### config.mk
export PLATFORM = asap7
export DESIGN_NAME = ingress_dequeue
export DESIGN_NICKNAME = d
export VERILOG_FILES = /design/src/rtl/ingress_dequeue.sv
export SDC_FILE = /design/constraint.sdc
export NUM_CORES = 1
export LEC_CHECK = 0
export BUFFER_PORTS_ARGS = -buffer_cell BUFx2_ASAP7_75t_R
export CAP_MARGIN = 5
export CELL_PAD_IN_SITES_DETAIL_PLACEMENT = 1
export CELL_PAD_IN_SITES_GLOBAL_PLACEMENT = 2
export CORE_ASPECT_RATIO = 1.5
export CORE_UTILIZATION = 42
export CORNER = TC
export DETAILED_ROUTE_END_ITERATION = 10
export PLACE_DENSITY_LB_ADDON = 0.25
export SLEW_MARGIN = 20
export SYNTH_ARGS = -nofsm -noshare
export SYNTH_HDL_FRONTEND = slang
export SYNTH_SLANG_ARGS = --single-unit
### constraint.sdc
# times in ps, capacitances in fF
create_clock -name clk -period 580 [get_ports clk]
set_clock_uncertainty 10 [all_clocks]
set_input_delay 58 -clock clk [delete_from_list [all_inputs] [get_ports clk]]
set_output_delay 58 -clock clk [all_outputs]
set_load 0.5 [all_outputs]
### src/rtl/ingress_dequeue.sv
// Ingress dequeue: four virtual output queues (VOQs) of packet descriptors plus a
// transmit FSM that walks the packet buffer for one granted descriptor at a time.
//
// Ports:
//   clk, reset                        sole clock, synchronous active-high reset
//   enq_valid/enq_voq/enq_len/enq_addr descriptor enqueue request
//   enq_drop                          one-cycle pulse: previous enqueue rejected
//   voq_empty[v]                      VOQ v holds no descriptor
//   sel_en/sel                        scheduler grant and granted VOQ
//   is_busy/busy_voq_num              transmission in progress and its VOQ
//   rd_en/rd_addr/tx_sop/tx_eop       packet-buffer read stream with word markers
//   grant_err                         one-cycle pulse: previous grant was illegal
module ingress_dequeue #(
    parameter int unsigned DEPTH = 8
) (
    input  logic       clk,
    input  logic       reset,
    input  logic       enq_valid,
    input  logic [1:0] enq_voq,
    input  logic [5:0] enq_len,
    input  logic [9:0] enq_addr,
    output logic       enq_drop,
    output logic [3:0] voq_empty,
    input  logic       sel_en,
    input  logic [1:0] sel,
    output logic       is_busy,
    output logic [1:0] busy_voq_num,
    output logic       rd_en,
    output logic [9:0] rd_addr,
    output logic       tx_sop,
    output logic       tx_eop,
    output logic       grant_err
);

    localparam int unsigned PW = (DEPTH > 1) ? $clog2(DEPTH) : 1;
    localparam int unsigned CW = PW + 1;

    typedef enum logic {StIdle, StSend} state_e;

    state_e      state_q, state_d;
    logic [5:0]  idx_q, idx_d;
    logic [5:0]  len_q;
    logic [9:0]  base_q;
    logic [1:0]  voq_q;
    logic        gerr_d;

    logic [15:0]   mem_q [4][DEPTH];
    logic [PW-1:0] wr_ptr_q [4];
    logic [PW-1:0] rd_ptr_q [4];
    logic [CW-1:0] cnt_q [4];

    logic        enq_ok;
    logic        pop;
    logic [3:0]  push_mask;
    logic [3:0]  pop_mask;
    logic [15:0] head;

    always_comb begin
        for (int v = 0; v < 4; v++) begin
            voq_empty[v] = (cnt_q[v] == '0);
        end
    end

    // Fullness is judged on the pre-pop count, so a full VOQ being popped still drops.
    assign enq_ok    = enq_valid && (enq_len != 6'd0) && (cnt_q[enq_voq] < CW'(DEPTH));
    assign pop       = (state_q == StIdle) && sel_en && !voq_empty[sel];
    assign push_mask = enq_ok ? (4'b0001 << enq_voq) : 4'b0000;
    assign pop_mask  = pop ? (4'b0001 << sel) : 4'b0000;
    assign head      = mem_q[sel][rd_ptr_q[sel]];

    // Descriptor storage carries no reset; validity is tracked by the counts.
    always_ff @(posedge clk) begin
        if (!reset && enq_ok) begin
            mem_q[enq_voq][wr_ptr_q[enq_voq]] <= {enq_len, enq_addr};
        end
    end

    always_ff @(posedge clk) begin
        if (reset) begin
            for (int v = 0; v < 4; v++) begin
                wr_ptr_q[v] <= '0;
                rd_ptr_q[v] <= '0;
                cnt_q[v]    <= '0;
            end
        end else begin
            for (int v = 0; v < 4; v++) begin
                if (push_mask[v]) wr_ptr_q[v] <= wr_ptr_q[v] + PW'(1);
                if (pop_mask[v])  rd_ptr_q[v] <= rd_ptr_q[v] + PW'(1);
                if (push_mask[v] && !pop_mask[v]) begin
                    cnt_q[v] <= cnt_q[v] + CW'(1);
                end else if (!push_mask[v] && pop_mask[v]) begin
                    cnt_q[v] <= cnt_q[v] - CW'(1);
                end
            end
        end
    end

    always_comb begin
        state_d = state_q;
        idx_d   = idx_q;
        gerr_d  = 1'b0;
        unique case (state_q)
            StIdle: begin
                if (sel_en) begin
                    if (voq_empty[sel]) begin
                        gerr_d = 1'b1;
                    end else begin
                        state_d = StSend;
                        idx_d   = 6'd0;
                    end
                end
            end
            StSend: begin
                // Re-grant of the busy VOQ is benign; any other grant is an error.
                if (sel_en && (sel != voq_q)) gerr_d = 1'b1;
                if (idx_q == len_q - 6'd1) begin
                    state_d = StIdle;
                    idx_d   = 6'd0;
                end else begin
                    idx_d = idx_q + 6'd1;
                end
            end
            default: state_d = StIdle;
        endcase
    end

    always_ff @(posedge clk) begin
        if (reset) begin
            state_q   <= StIdle;
            idx_q     <= 6'd0;
            len_q     <= 6'd0;
            base_q    <= 10'd0;
            voq_q     <= 2'd0;
            enq_drop  <= 1'b0;
            grant_err <= 1'b0;
        end else begin
            state_q   <= state_d;
            idx_q     <= idx_d;
            enq_drop  <= enq_valid && !enq_ok;
            grant_err <= gerr_d;
            if (pop) begin
                len_q  <= head[15:10];
                base_q <= head[9:0];
                voq_q  <= sel;
            end
        end
    end

    assign is_busy      = (state_q == StSend);
    assign busy_voq_num = is_busy ? voq_q : 2'd0;
    assign rd_en        = is_busy;
    assign rd_addr      = is_busy ? (base_q + {4'd0, idx_q}) : 10'd0;
    assign tx_sop       = is_busy && (idx_q == 6'd0);
    assign tx_eop       = is_busy && (idx_q == len_q - 6'd1);

endmodule

-- Word level (Yosys, flattened, before mapping)
Memory sizes are Yosys's and may differ from the RTL's.
Index checks and enable logic that the tools add are counted.
- flip-flop bits (word level): 27
- latch bits: 0
- RAM bits: 552
- ROM bits: 0
- input bits: 24
- logic and storage cells: 191
- memories kept: 4
- add/sub/neg operators: 19
- multipliers: 0
- div/mod/pow operators: 0
- $lt $le $gt $ge: 5
- equal/unequal tests: 4
- shift operators: 2
- muxes and demuxes: 95
- bitwise gates (word level): 19
- reductions and logical operators: 36
- memories (name ; depth ; width ; rd ports ; clocked after memory_dff ; wr ports ; RTL line ; source):
    mem_q ; 4 ; 128 ; 1 ; 0 ; 1 ; 47 ; logic [15:0] mem_q [4][DEPTH];
    cnt_q ; 4 ; 4 ; 5 ; 0 ; 4 ; 50 ; logic [CW-1:0] cnt_q [4];
    rd_ptr_q ; 4 ; 3 ; 5 ; 0 ; 4 ; 49 ; logic [PW-1:0] rd_ptr_q [4];
    wr_ptr_q ; 4 ; 3 ; 5 ; 0 ; 4 ; 48 ; logic [PW-1:0] wr_ptr_q [4];
- operator list (kind ; count):
    $mux 128 ; 1
    $mux 1 ; 62
    $bmux 16 s3 ; 1
    $demux 16 s3 ; 1
    $mux 16 ; 3
    $mux 4 ; 10
    $add 3x1->3 const B ; 8
    $mux 3 ; 8
    $logic_and 1x1->1 ; 18
    $mux 6 ; 3
    $add 4x1->4 const B ; 4
    $logic_not 4->1 ; 4
    $or 1x1->1 ; 16
    $sub 4x1->4 const B ; 4
    $pmux 6 s2 ; 1
    $logic_not 1->1 ; 11
    $add 10x6->10 ; 1
    $mux 10 ; 1
    $ge 4x4->1 const B ; 2
    $not 3->4 ; 2
    $shl 1x2->4 const A ; 2
    $add 6x1->6 const B ; 1
    $eq 6x6->1 ; 1
    $logic_not 6->1 ; 1
    other kinds (12) ; 14

-- Longest topological paths before layout
Gate-level depths: netlist of the first run.
- depth in word-level cells: 13
- depth in mapped cells: 14
- gate-level depth less buffers: 11

-- Least setup slack after synthesis of the first run
OpenSTA, ideal clock, no wires.
- kind: reg2out
- start: register idx_q[0]
- end: output rd_addr[8]
- data arrival time: 373.6 ps
- data required time: 512.0 ps
- slack: 138.4 ps
- stages on the path, launching flop included: 12
- cells stage by stage: DFFHQNx1 BUFx2 OR2x2 MAJx2 MAJx2 MAJx2 MAJx2 FAx1 INVx1 OR3x1 XNOR2x2 AND2x2
- longest elaborated chain between the ends: 2
- RTL lines (element ; RTL line ; source):
    start, declared ; 41 ; logic [5:0] idx_q, idx_d;
    start signal, assigned ; 138 ; idx_q <= idx_d;
    $add 10x6->10 ; 152 ; assign rd_addr = is_busy ? (base_q + {4'd0, idx_q}) : 10'd0;
    $mux 10 ; 152 ;
    end, declared ; 29 ; output logic [9:0] rd_addr,
Every way passes these cells.

-- Worst setup path in the final report of the first run
- start: register base_q[0]
- end: output rd_addr[9]
- longest elaborated chain between the ends: 2
- RTL lines (element ; RTL line ; source):
    start, declared ; 43 ; logic [9:0] base_q;
    start signal, assigned ; 143 ; base_q <= head[9:0];
    $add 10x6->10 ; 152 ;
    $mux 10 ; 152 ;
Every way passes these cells.

==> impl_results.md, run 1 <==
* Status: complete, no violations
* Wire per inst at 2.84 um
* Worst Hold Class: in -> reg
* CTS tree: built
* DR iter-0 viols at 622
* Worst r2r src: cnt_q[2][3]
* Filler instances at 6020
* Largest family of logic cells by synthesized area: simple AND/OR/NAND/NOR gates
* Syn. warnings at 1
* Distinct cells, synth at 39
* Leakage at 367 nW
* CTS sink count at 579
* Min-Delay Startpoint: enq_addr[4]
* Largest delay share family, worst path: adder cells
* Final Max Slew Viols at 0
* FMAX at 1790 MHz
* Commonest cells after routing, fill and taps aside: DFFHQNx1 (579), AO21x1 (455), NOR2x1 (414), NAND2x1 (390), INVx1 (279)
* Compound-Gate Fraction of Synth Area at 0.237
* Cell mode on critical path: MAJx2
* DRT Wirelength at 9930 um
* Power Density at 7490 nW/um^2
* Sequential share of the synthesized area at 0.413
* CP max FO at 3
* Number of global-route vias before repair at 25.4k
* Nets at 3151
* CTS Buffer Depth at 3
* Period utilization at 0.962
* Post-Route Setup TNS at 0 ps
* Core area at 968 sq um
* Later-pin clock latency in the skew report at 108 ps
* Switching Fraction at 0.267
* GRT Util Overall at 0.105
* Post-DR vias/cell at 7.80
* CTS clk-pin slew, worst paths at 19 ps
* Logic pwr share at 0.199
* First drt pass iteration count at 4
* Placed cell area at 404 sq um
* Worst setup startpoint: base_q[0]
* Dpl hpwl at 6470 um
* Crit Path Class: reg -> out
* CTS Buf Count at 30
* Syn-to-layout area delta at 2.84%
* First-pass GRT wire length at 14800 um
* Slew margin rel. at 0.276
* Crit path buffers/inverters at 2
* DRC at 0
* Slowest stage delay, CP at 65 ps
* Min Tclk post-route at 558 ps
* Commonest register cell after synthesis: DFFHQNx1
* Die Width at 27.5 um
* Avg Cell Area, Syn at 0.124 sq um
* # setup viols final at 0
* Antenna-violating nets left at 0
* Routability congestion estimate at 0.579
* Simple-Gate Fraction of Synth Area at 0.247
* Io pins at 46
* Data required, critical path at 512 ps
* RSZ-0062 raised after global routing: no
* Port buffer count at 45
* Initial Util at 0.422
* Max_cap viols at 0
* Peak VDD IR at 2780 uV
* Final antenna diode count at 0
* Adder-cell area share of the yosys netlist at 0.00442
* DR vias at 27.3k
* Post-Syn Instances at 3286
* Ys async rst share at 0
* Switching pwr at 0.000842 W
* #FFs+latches synth at 579
* H-tree depth at 1
* Clk pwr share at 0.288
* Final instance area at 420 sq um
* Final Hold Vio Count at 0
* Die area at 1100 sq um
* Pin count of the biggest net entering global routing at 151
* Die height at 40.2 um
* GR Overflow Total at 0
* CP Launch Type: flop
* Post_cts resized at 0
* Num rows at 141
* Share of cells above drive strength 1 at 0.234
* Commonest non-fill, non-tap cell in the layout: DFFHQNx1
* Crit-path slowest cell: DFFHQNx1
* Root buffer cell: BUFx8
* Sequential share of power at 0.514
* Crit path capture type: primary output
* Synth Cell Area at 409 sq um
* Syn nets at 3315
* Internal at 0.00231 W
* CP Cell Sequence: OR2x2, MAJx2, MAJx2, MAJx2, MAJx2, FAx1, INVx1, OR3x1, OA21x2, OA21x2, BUFx2
* XOR/XNOR Fraction of Synth Area at 0.0133
* Measured slew at the worst slew-check pin at 232 ps
* WP data arrival at 490 ps
logic make-up (layout without fill, tap and decap cells):
family,after synthesis,after routing
AND/OR/NAND/NOR,1140,1140
AO/OA/AOI/OAI,949,949
flip-flops,579,579
buffers and inverters,573,432
XOR/XNOR,34,34
adder cells (fa/ha/maj),11,11
power groups by stage:
stage / combinational (W) / sequential [W] / clock, W
6_report: 0.000626 / 0.00162 / 0.000906
5_1_grt: 0.000659 / 0.00163 / 0.000948
4_1_cts: 0.000623 / 0.00162 / 0.000917
3_5_place_dp: 0.000619 / 0.00166 / 0
3_3_place_gp: 0.000611 / 0.00166 / 0
2_1_floorplan: 0.000565 / 0.00165 / 0
path summary, 6_finish.rpt:
path,endpoint,slack (ps),cells after the start
max,rd_addr[9],22,11
min reg2reg,mem_q[2][117],54,2
max reg2reg,cnt_q[0][2],125,10
min,mem_q[0][84],7,2
layout make-up:
type | count | area, sq um | share of cell area
flip-flops and latches | 579 | 169 | 0.402
clock inverters | 7 | 1.09 | 0.00260
clock buffers | 48 | 12.9 | 0.0308
repair buffers | 93 | 9.75 | 0.0232
multi-input cells | 2134 | 205 | 0.487
inverters | 284 | 12.6 | 0.0299
well taps | 353 | 10.3 | 0.0245
metal layers:
metal | up-vias | routed length [um] | GRT usage | part of all wire
M2 | 15707 | 4080 | 0.248 | 0.41
M4 | 86 | 552 | 0.0119 | 0.056
M5 | 0 | 136 | 0.0133 | 0.014
M6 | 0 | 0 | 0 | 0
M3 | 964 | 5160 | 0.234 | 0.52
M1 | 10534 | - | - | -
M7 | - | 0 | 0 | 0
state kept, by name, indices dropped and copies added, names as in the netlist:
name       cells
len_q          6
wr_ptr_q      12
voq_q          2
is_busy        1
grant_err      1
base_q        10
rd_ptr_q      12
idx_q          6
mem_q        512
enq_drop       1
cnt_q         16
stage by stage:
step	total power, W	util	worst slack, ps	hold WS [ps]	std cells
2_1_floorplan	0.00221	-	138	50.9	3286
3_3_place_gp	0.00227	0.417	105	54.2	3429
3_5_place_dp	0.00228	0.417	95.5	54.2	3429
6_report	0.00315	0.434	22.2	7.06	3498
5_1_grt	0.00323	0.434	5.81	3.09	3498
4_1_cts	0.00316	0.432	14.8	1.81	3493
cell usage after synthesis (3+ instances only):
master	number	area share
OR3x1	139	0.030
AND4x1	19	0.0047
XOR2x2	9	0.0035
OAI21x1	41	0.012
AO211x2	3	0.0017
AND3x1	45	0.0096
OR4x1	10	0.0025
AND5x1	3	0.00086
AO33x2	16	0.0057
BUFx6f	5	0.0018
AOI21x1	6	0.0017
OR2x2	52	0.011
DFFHQNx1	579	0.41
OA21x2	141	0.035
OA211x2	271	0.077
OR5x1	3	0.00086
AO221x1	4	0.0014
AOI211x1	4	0.0017
XNOR2x2	25	0.0098
AO21x1	455	0.097
NAND2x1	390	0.083
BUFx3	69	0.015
FAx1	5	0.0025
NOR2x1	414	0.089
AO22x1	3	0.00096
INVx1	280	0.030
AND2x2	57	0.012
MAJx2	6	0.0019
BUFx2	214	0.038
NOR3x1	3	0.0012
what timing repair did:
action,in CTS,in global routing
hold buffers,8,0
setup endpoints to repair,2,0
endpoints found under the hold margin,9,0
setup buffers,1,0
Power figures use the tool's default switching activity.
==> run 2, diff against run 1 <==
--- a/config.mk
+++ b/config.mk
@@ -13,7 +13,8 @@
 export CORE_UTILIZATION = 42
 export CORNER = TC
 export DETAILED_ROUTE_END_ITERATION = 10
-export PLACE_DENSITY_LB_ADDON = 0.25
+export PLACE_DENSITY_LB_ADDON = 0.15
+export REMOVE_ABC_BUFFERS = 1
 export SLEW_MARGIN = 20
 export SYNTH_ARGS = -nofsm -noshare
 export SYNTH_HDL_FRONTEND = slang
==> impl_results.md, run 2 (synthesis gave the netlist of run 1 again) <==
* Die height at 40.2 um
* Slew margin rel. at 0.311
* Dpl hpwl at 6430 um
* Max_cap viols at 0
* CTS clk-pin slew, worst paths at 19 ps
* Min Tclk post-route at 563 ps
* Status: complete, no violations
* Nets at 3150
* Crit-path slowest cell: DFFHQNx1
* Die Width at 27.5 um
* Wire per inst at 2.91 um
* DR top layer: M7
* Filler instances at 5981
* Worst Hold Class: in -> reg
* Commonest non-fill, non-tap cell in the layout: DFFHQNx1
* WP data arrival at 495 ps
* Later-pin clock latency in the skew report at 109 ps
* Num rows at 141
* Worst hold path depth at 4
* Measured slew at the worst slew-check pin at 221 ps
* DR vias at 27.6k
* Number of global-route vias before repair at 25.8k
* Routability congestion estimate at 0.559
* Clk pwr share at 0.282
* Cell mode on critical path: MAJx2
* Post_cts resized at 0
* Core area at 968 sq um
* Crit Path Class: reg -> out
* Power Density at 7470 nW/um^2
* CP Cell Sequence: OR2x2, MAJx2, MAJx2, MAJx2, MAJx2, FAx1, INVx1, OR3x1, OA21x2, OA21x2, BUFx2
* Antenna-violating nets left at 0
* First-pass GRT wire length at 15000 um
* DR iter-0 viols at 589
* DRC at 0
* Multi-input logic area at 205 sq um
* Post-Route Setup TNS at 0 ps
* H-tree depth at 1
* Sequential share of power at 0.519
* Pin count of the biggest net entering global routing at 80
* Internal at 0.00228 W
* R2R cell count at 10
* Logic pwr share at 0.199
* CTS sink count at 579
* Peak VDD IR at 2660 uV
* First drt pass iteration count at 4
* Routed wl M3 at 5230 um
* CTS tree: built
* Root buffer cell: BUFx8
* Number of flip-flops in the largest register at 512
* CTS Buf Count at 31
* Slowest stage delay, CP at 66 ps
* M4 WL at 580 um
* GRT Util Overall at 0.108
* Port buffer count at 45
* Final instance area at 418 sq um
* M2 WL at 4190 um
* Switching pwr at 0.000841 W
* Data required, critical path at 512 ps
* CTS Buffer Depth at 3
* Crit path capture type: primary output
* # setup viols final at 0
* CP max FO at 3
* Post-DR vias/cell at 7.89
* Io pins at 46
* GR Overflow Total at 0
* Placed cell area at 404 sq um
* Die area at 1100 sq um
* Register area at 169 sq um
* Syn-to-layout area delta at 2.28%
* Leakage at 364 nW
* Final Hold Vio Count at 0
* DRT Wirelength at 10200 um
* Switching Fraction at 0.269
* Share of cells above drive strength 1 at 0.234
* Final Max Slew Viols at 0
* FMAX at 1780 MHz
* Initial Util at 0.422
* Period utilization at 0.971
* Commonest cells after routing, fill and taps aside: DFFHQNx1 (579), AO21x1 (455), NOR2x1 (414), NAND2x1 (390), INVx1 (279)
* Hold WS at 9.95 ps
* CP Launch Type: flop
* Final antenna diode count at 0
run 2: cell types whose count changed in the layout (fill, tap and decap cells not counted), sizes merged:
cell     previous run  this run
INV               289       290
CKINVDC             2         0
run 2: critical path, delay by kind of cell (launching register included):
| kind | cells | cell delay [ps] |
|---|---|---|
| AOI/OAI and AO/OA | 2 | 56 |
| and+or+nand+nor | 2 | 75 |
| DFF | 1 | 66 |
| buffers and inverters | 2 | 41 |
| adders and majority gates | 5 | 149 |
run 2: stage by stage:
stage               instances  power (W)  utilization  setup slack (ps)
floorplan                2997    0.00215            -               116
global placement         3431    0.00227        0.417               101
detailed placement       3431    0.00228        0.417              99.8
CTS                      3495    0.00314        0.432              7.07
global route             3497    0.00321        0.432             -1.67
finish                   3497    0.00312        0.432              16.9
run 2: power groups by stage:
stage / registers [W] / clock network (W) / logic [W]
6_report: 0.00162 / 0.000880 / 0.000622
3_3_place_gp: 0.00166 / 0 / 0.000610
4_1_cts: 0.00162 / 0.000893 / 0.000624
2_1_floorplan: 0.00165 / 0 / 0.000502
5_1_grt: 0.00163 / 0.000922 / 0.000656
3_5_place_dp: 0.00166 / 0 / 0.000619
run 2: area by class of cell:
class                   count  share of cell area
clock buffers              50              0.0298
clock inverters             6             0.00171
inverters                 284              0.0300
multi-input cells        2134               0.490
flip-flops and latches    579               0.404
well taps                 353              0.0246
repair buffers             91              0.0199
run 2: routing by layer:
layer  track usage  vias to the layer above
M1               -                    10532
M2           0.255                    15943
M3           0.236                     1006
M4          0.0118                      104
M5          0.0143                        2
M6        0.000389                        2
M7        0.000501                        -
run 2: what timing repair did:
action,4_1_cts,5_1_grt
endpoints found under the setup margin,2,2
pin swaps,0,3
hold buffers,6,0
setup buffers,2,2
hold endpoints to repair,7,0
run 2: worst paths after layout:
| path | slack [ps] | startpoint | to |
|---|---|---|---|
| min | 10 | reset | cnt_q[2][1] |
| max reg2reg | 126 | cnt_q[2][3] | cnt_q[0][2] |
| min reg2reg | 54 | mem_q[2][121] | mem_q[2][121] |
| max | 17 | base_q[0] | rd_addr[9] |
==> run 3, diff against run 2 <==
--- a/config.mk
+++ b/config.mk
@@ -12,6 +12,7 @@
 export CORE_ASPECT_RATIO = 1.5
 export CORE_UTILIZATION = 42
 export CORNER = TC
+export CTS_BUF_LIST = BUFx16f_ASAP7_75t_R
 export DETAILED_ROUTE_END_ITERATION = 10
 export PLACE_DENSITY_LB_ADDON = 0.15
 export REMOVE_ABC_BUFFERS = 1
==> impl_results.md, run 3 (synthesis gave the netlist of run 1 again) <==
* Antenna-violating nets left at 0
* Initial Util at 0.422
* Switching pwr at 0.000844 W
* CTS tree: built
* Routability congestion estimate at 0.559
* Die height at 40.2 um
* CP Launch Type: flop
* Leakage at 362 nW
* Post-place setup slack at 99.8 ps
* Switching Fraction at 0.274
* Measured slew at the worst slew-check pin at 215 ps
* Core area at 968 sq um
* Sequential share of power at 0.527
* Io pins at 46
* Commonest cells after routing, fill and taps aside: DFFHQNx1 (579), AO21x1 (455), NOR2x1 (414), NAND2x1 (390), INVx1 (285)
* DRC at 0
* CTS sink count at 579
* Max_cap viols at 0
* Crit path buffers/inverters at 2
* Status: complete, no violations
* Die Width at 27.5 um
* Worst r2r src: cnt_q[2][3]
* Data required, critical path at 512 ps
* Post-DR vias/cell at 7.92
* Cell mode on critical path: MAJx2
* Final Max Slew Viols at 0
* First-pass GRT wire length at 15000 um
* Root buffer cell: BUFx16f
* Worst Hold Class: in -> reg
* FF-to-FF End: cnt_q[0][2]
* CTS clk-pin slew, worst paths at 18 ps
* Die area at 1100 sq um
* Crit-path slowest cell: DFFHQNx1
* Power Density at 7390 nW/um^2
* Num rows at 141
* Post-Route Setup TNS at 0 ps
* CP Cell Sequence: OR2x2, MAJx2, MAJx2, MAJx2, MAJx2, FAx1, INVx1, OR3x1, OA21x2, OA21x2, BUFx2
* GR Overflow Total at 0
* Slew margin rel. at 0.329
* Final Hold Vio Count at 0
* Period utilization at 0.965
* Port buffer count at 45
* Min Tclk post-route at 560 ps
* Final worst slack at 20.2 ps
* Total Power at 0.00308 W
* Worst setup startpoint: base_q[0]
* Hold WS at 8.96 ps
* CTS Buffer Depth at 3
* Largest delay share family, worst path: adder cells
* Number of global-route vias before repair at 25.7k
* Final Non-Filler Cells at 3492
* Syn-to-layout area delta at 1.95%
* FMAX at 1790 MHz
* Pin count of the biggest net entering global routing at 80
* CP max FO at 4
* Nets at 3145
* Commonest non-fill, non-tap cell in the layout: DFFHQNx1
* DR vias at 27.7k
* Crit Path Class: reg -> out
* Peak VDD IR at 2700 uV
* Slowest stage delay, CP at 69 ps
* Total placed cells including tap cells at 3431
* WP data arrival at 492 ps
* GRT Util Overall at 0.107
* Wire per inst at 2.90 um
* Worst setup path end: rd_addr[9]
* Clk pwr share at 0.272
* Reg2reg setup slack at 130 ps
* CTS Buf Count at 31
* Number of flip-flops in the largest register at 512
* Share of cells above drive strength 1 at 0.231
* Later-pin clock latency in the skew report at 87 ps
* Internal at 0.00223 W
* DRT Wirelength at 10100 um
* H-tree depth at 1
* WP depth at 11
* Crit path capture type: primary output
* Logic pwr share at 0.202
* R2R cell count at 10
* First drt pass iteration count at 4
* Final antenna diode count at 0
* DR iter-0 viols at 543
* Dpl hpwl at 6430 um
* # setup viols final at 0
==> run 3: how the worst min path moves through the flow <==
stage	start	endpoint	cells after the start
after CTS	sel_en	grant_err	3
final	sel_en	grant_err	3
after detailed placement	mem_q[2][121]	mem_q[2][121]	2
after floorplan	reset	cnt_q[2][2]	1
after global placement	mem_q[2][123]	mem_q[2][123]	2
after global routing	sel_en	grant_err	3
==> run 3: worst reg2reg max path, stage delays in order (launching register included) <==
cell	delay, ps
DFFHQNx1	70
AND4x1	53
NOR3x1	28
OR4x1	69
AND3x1	39
AND3x1	25
FAx1	30
AND4x1	36
AO22x1	25
XNOR2x2	36
AND2x2	19
==> run 3: what timing repair did <==
item | CTS | global route
setup buffers | 0 | 3
resized for setup | 0 | 0
hold endpoints to repair | 4 | 0
setup endpoints to repair | 0 | 2
hold buffers | 2 | 0
==> run 3: cell type report <==
| type | count | area [sq um] |
|---|---|---|
| fill | 5980 | 552 |
| sequential | 579 | 169 |
| clock inverter | 23 | 1.62 |
| clock buffer | 33 | 10.6 |
| timing repair buffer | 86 | 7.95 |
| multi-input combinational | 2134 | 205 |
| inverter | 284 | 12.6 |
| tap | 353 | 10.3 |
==> run 3: metal layers <==
layer | wire (um) | up-vias | GRT usage | part of all wire
M5 | 146 | 2 | 0.0135 | 0.014
M7 | 5 | - | 0.000501 | 0.00049
M2 | 4190 | 16033 | 0.254 | 0.41
M1 | - | 10522 | - | -
M3 | 5210 | 999 | 0.236 | 0.51
M6 | 4 | 2 | 0.000389 | 0.00039
M4 | 578 | 99 | 0.0116 | 0.057
==> run 3: power by group through the flow <==
stage / registers (W) / logic (W) / clock network, W
after detailed placement: 0.00166 / 0.000619 / 0
after floorplan: 0.00165 / 0.000502 / 0
after global placement: 0.00166 / 0.000610 / 0
final: 0.00162 / 0.000621 / 0.000837
after CTS: 0.00162 / 0.000623 / 0.000848
after global routing: 0.00163 / 0.000655 / 0.000878
==> run 3: metrics by stage <==
step	area (sq um)	utilization
floorplan	386	-
global placement	404	0.417
detailed placement	404	0.417
CTS	416	0.430
global route	417	0.430
finish	417	0.430
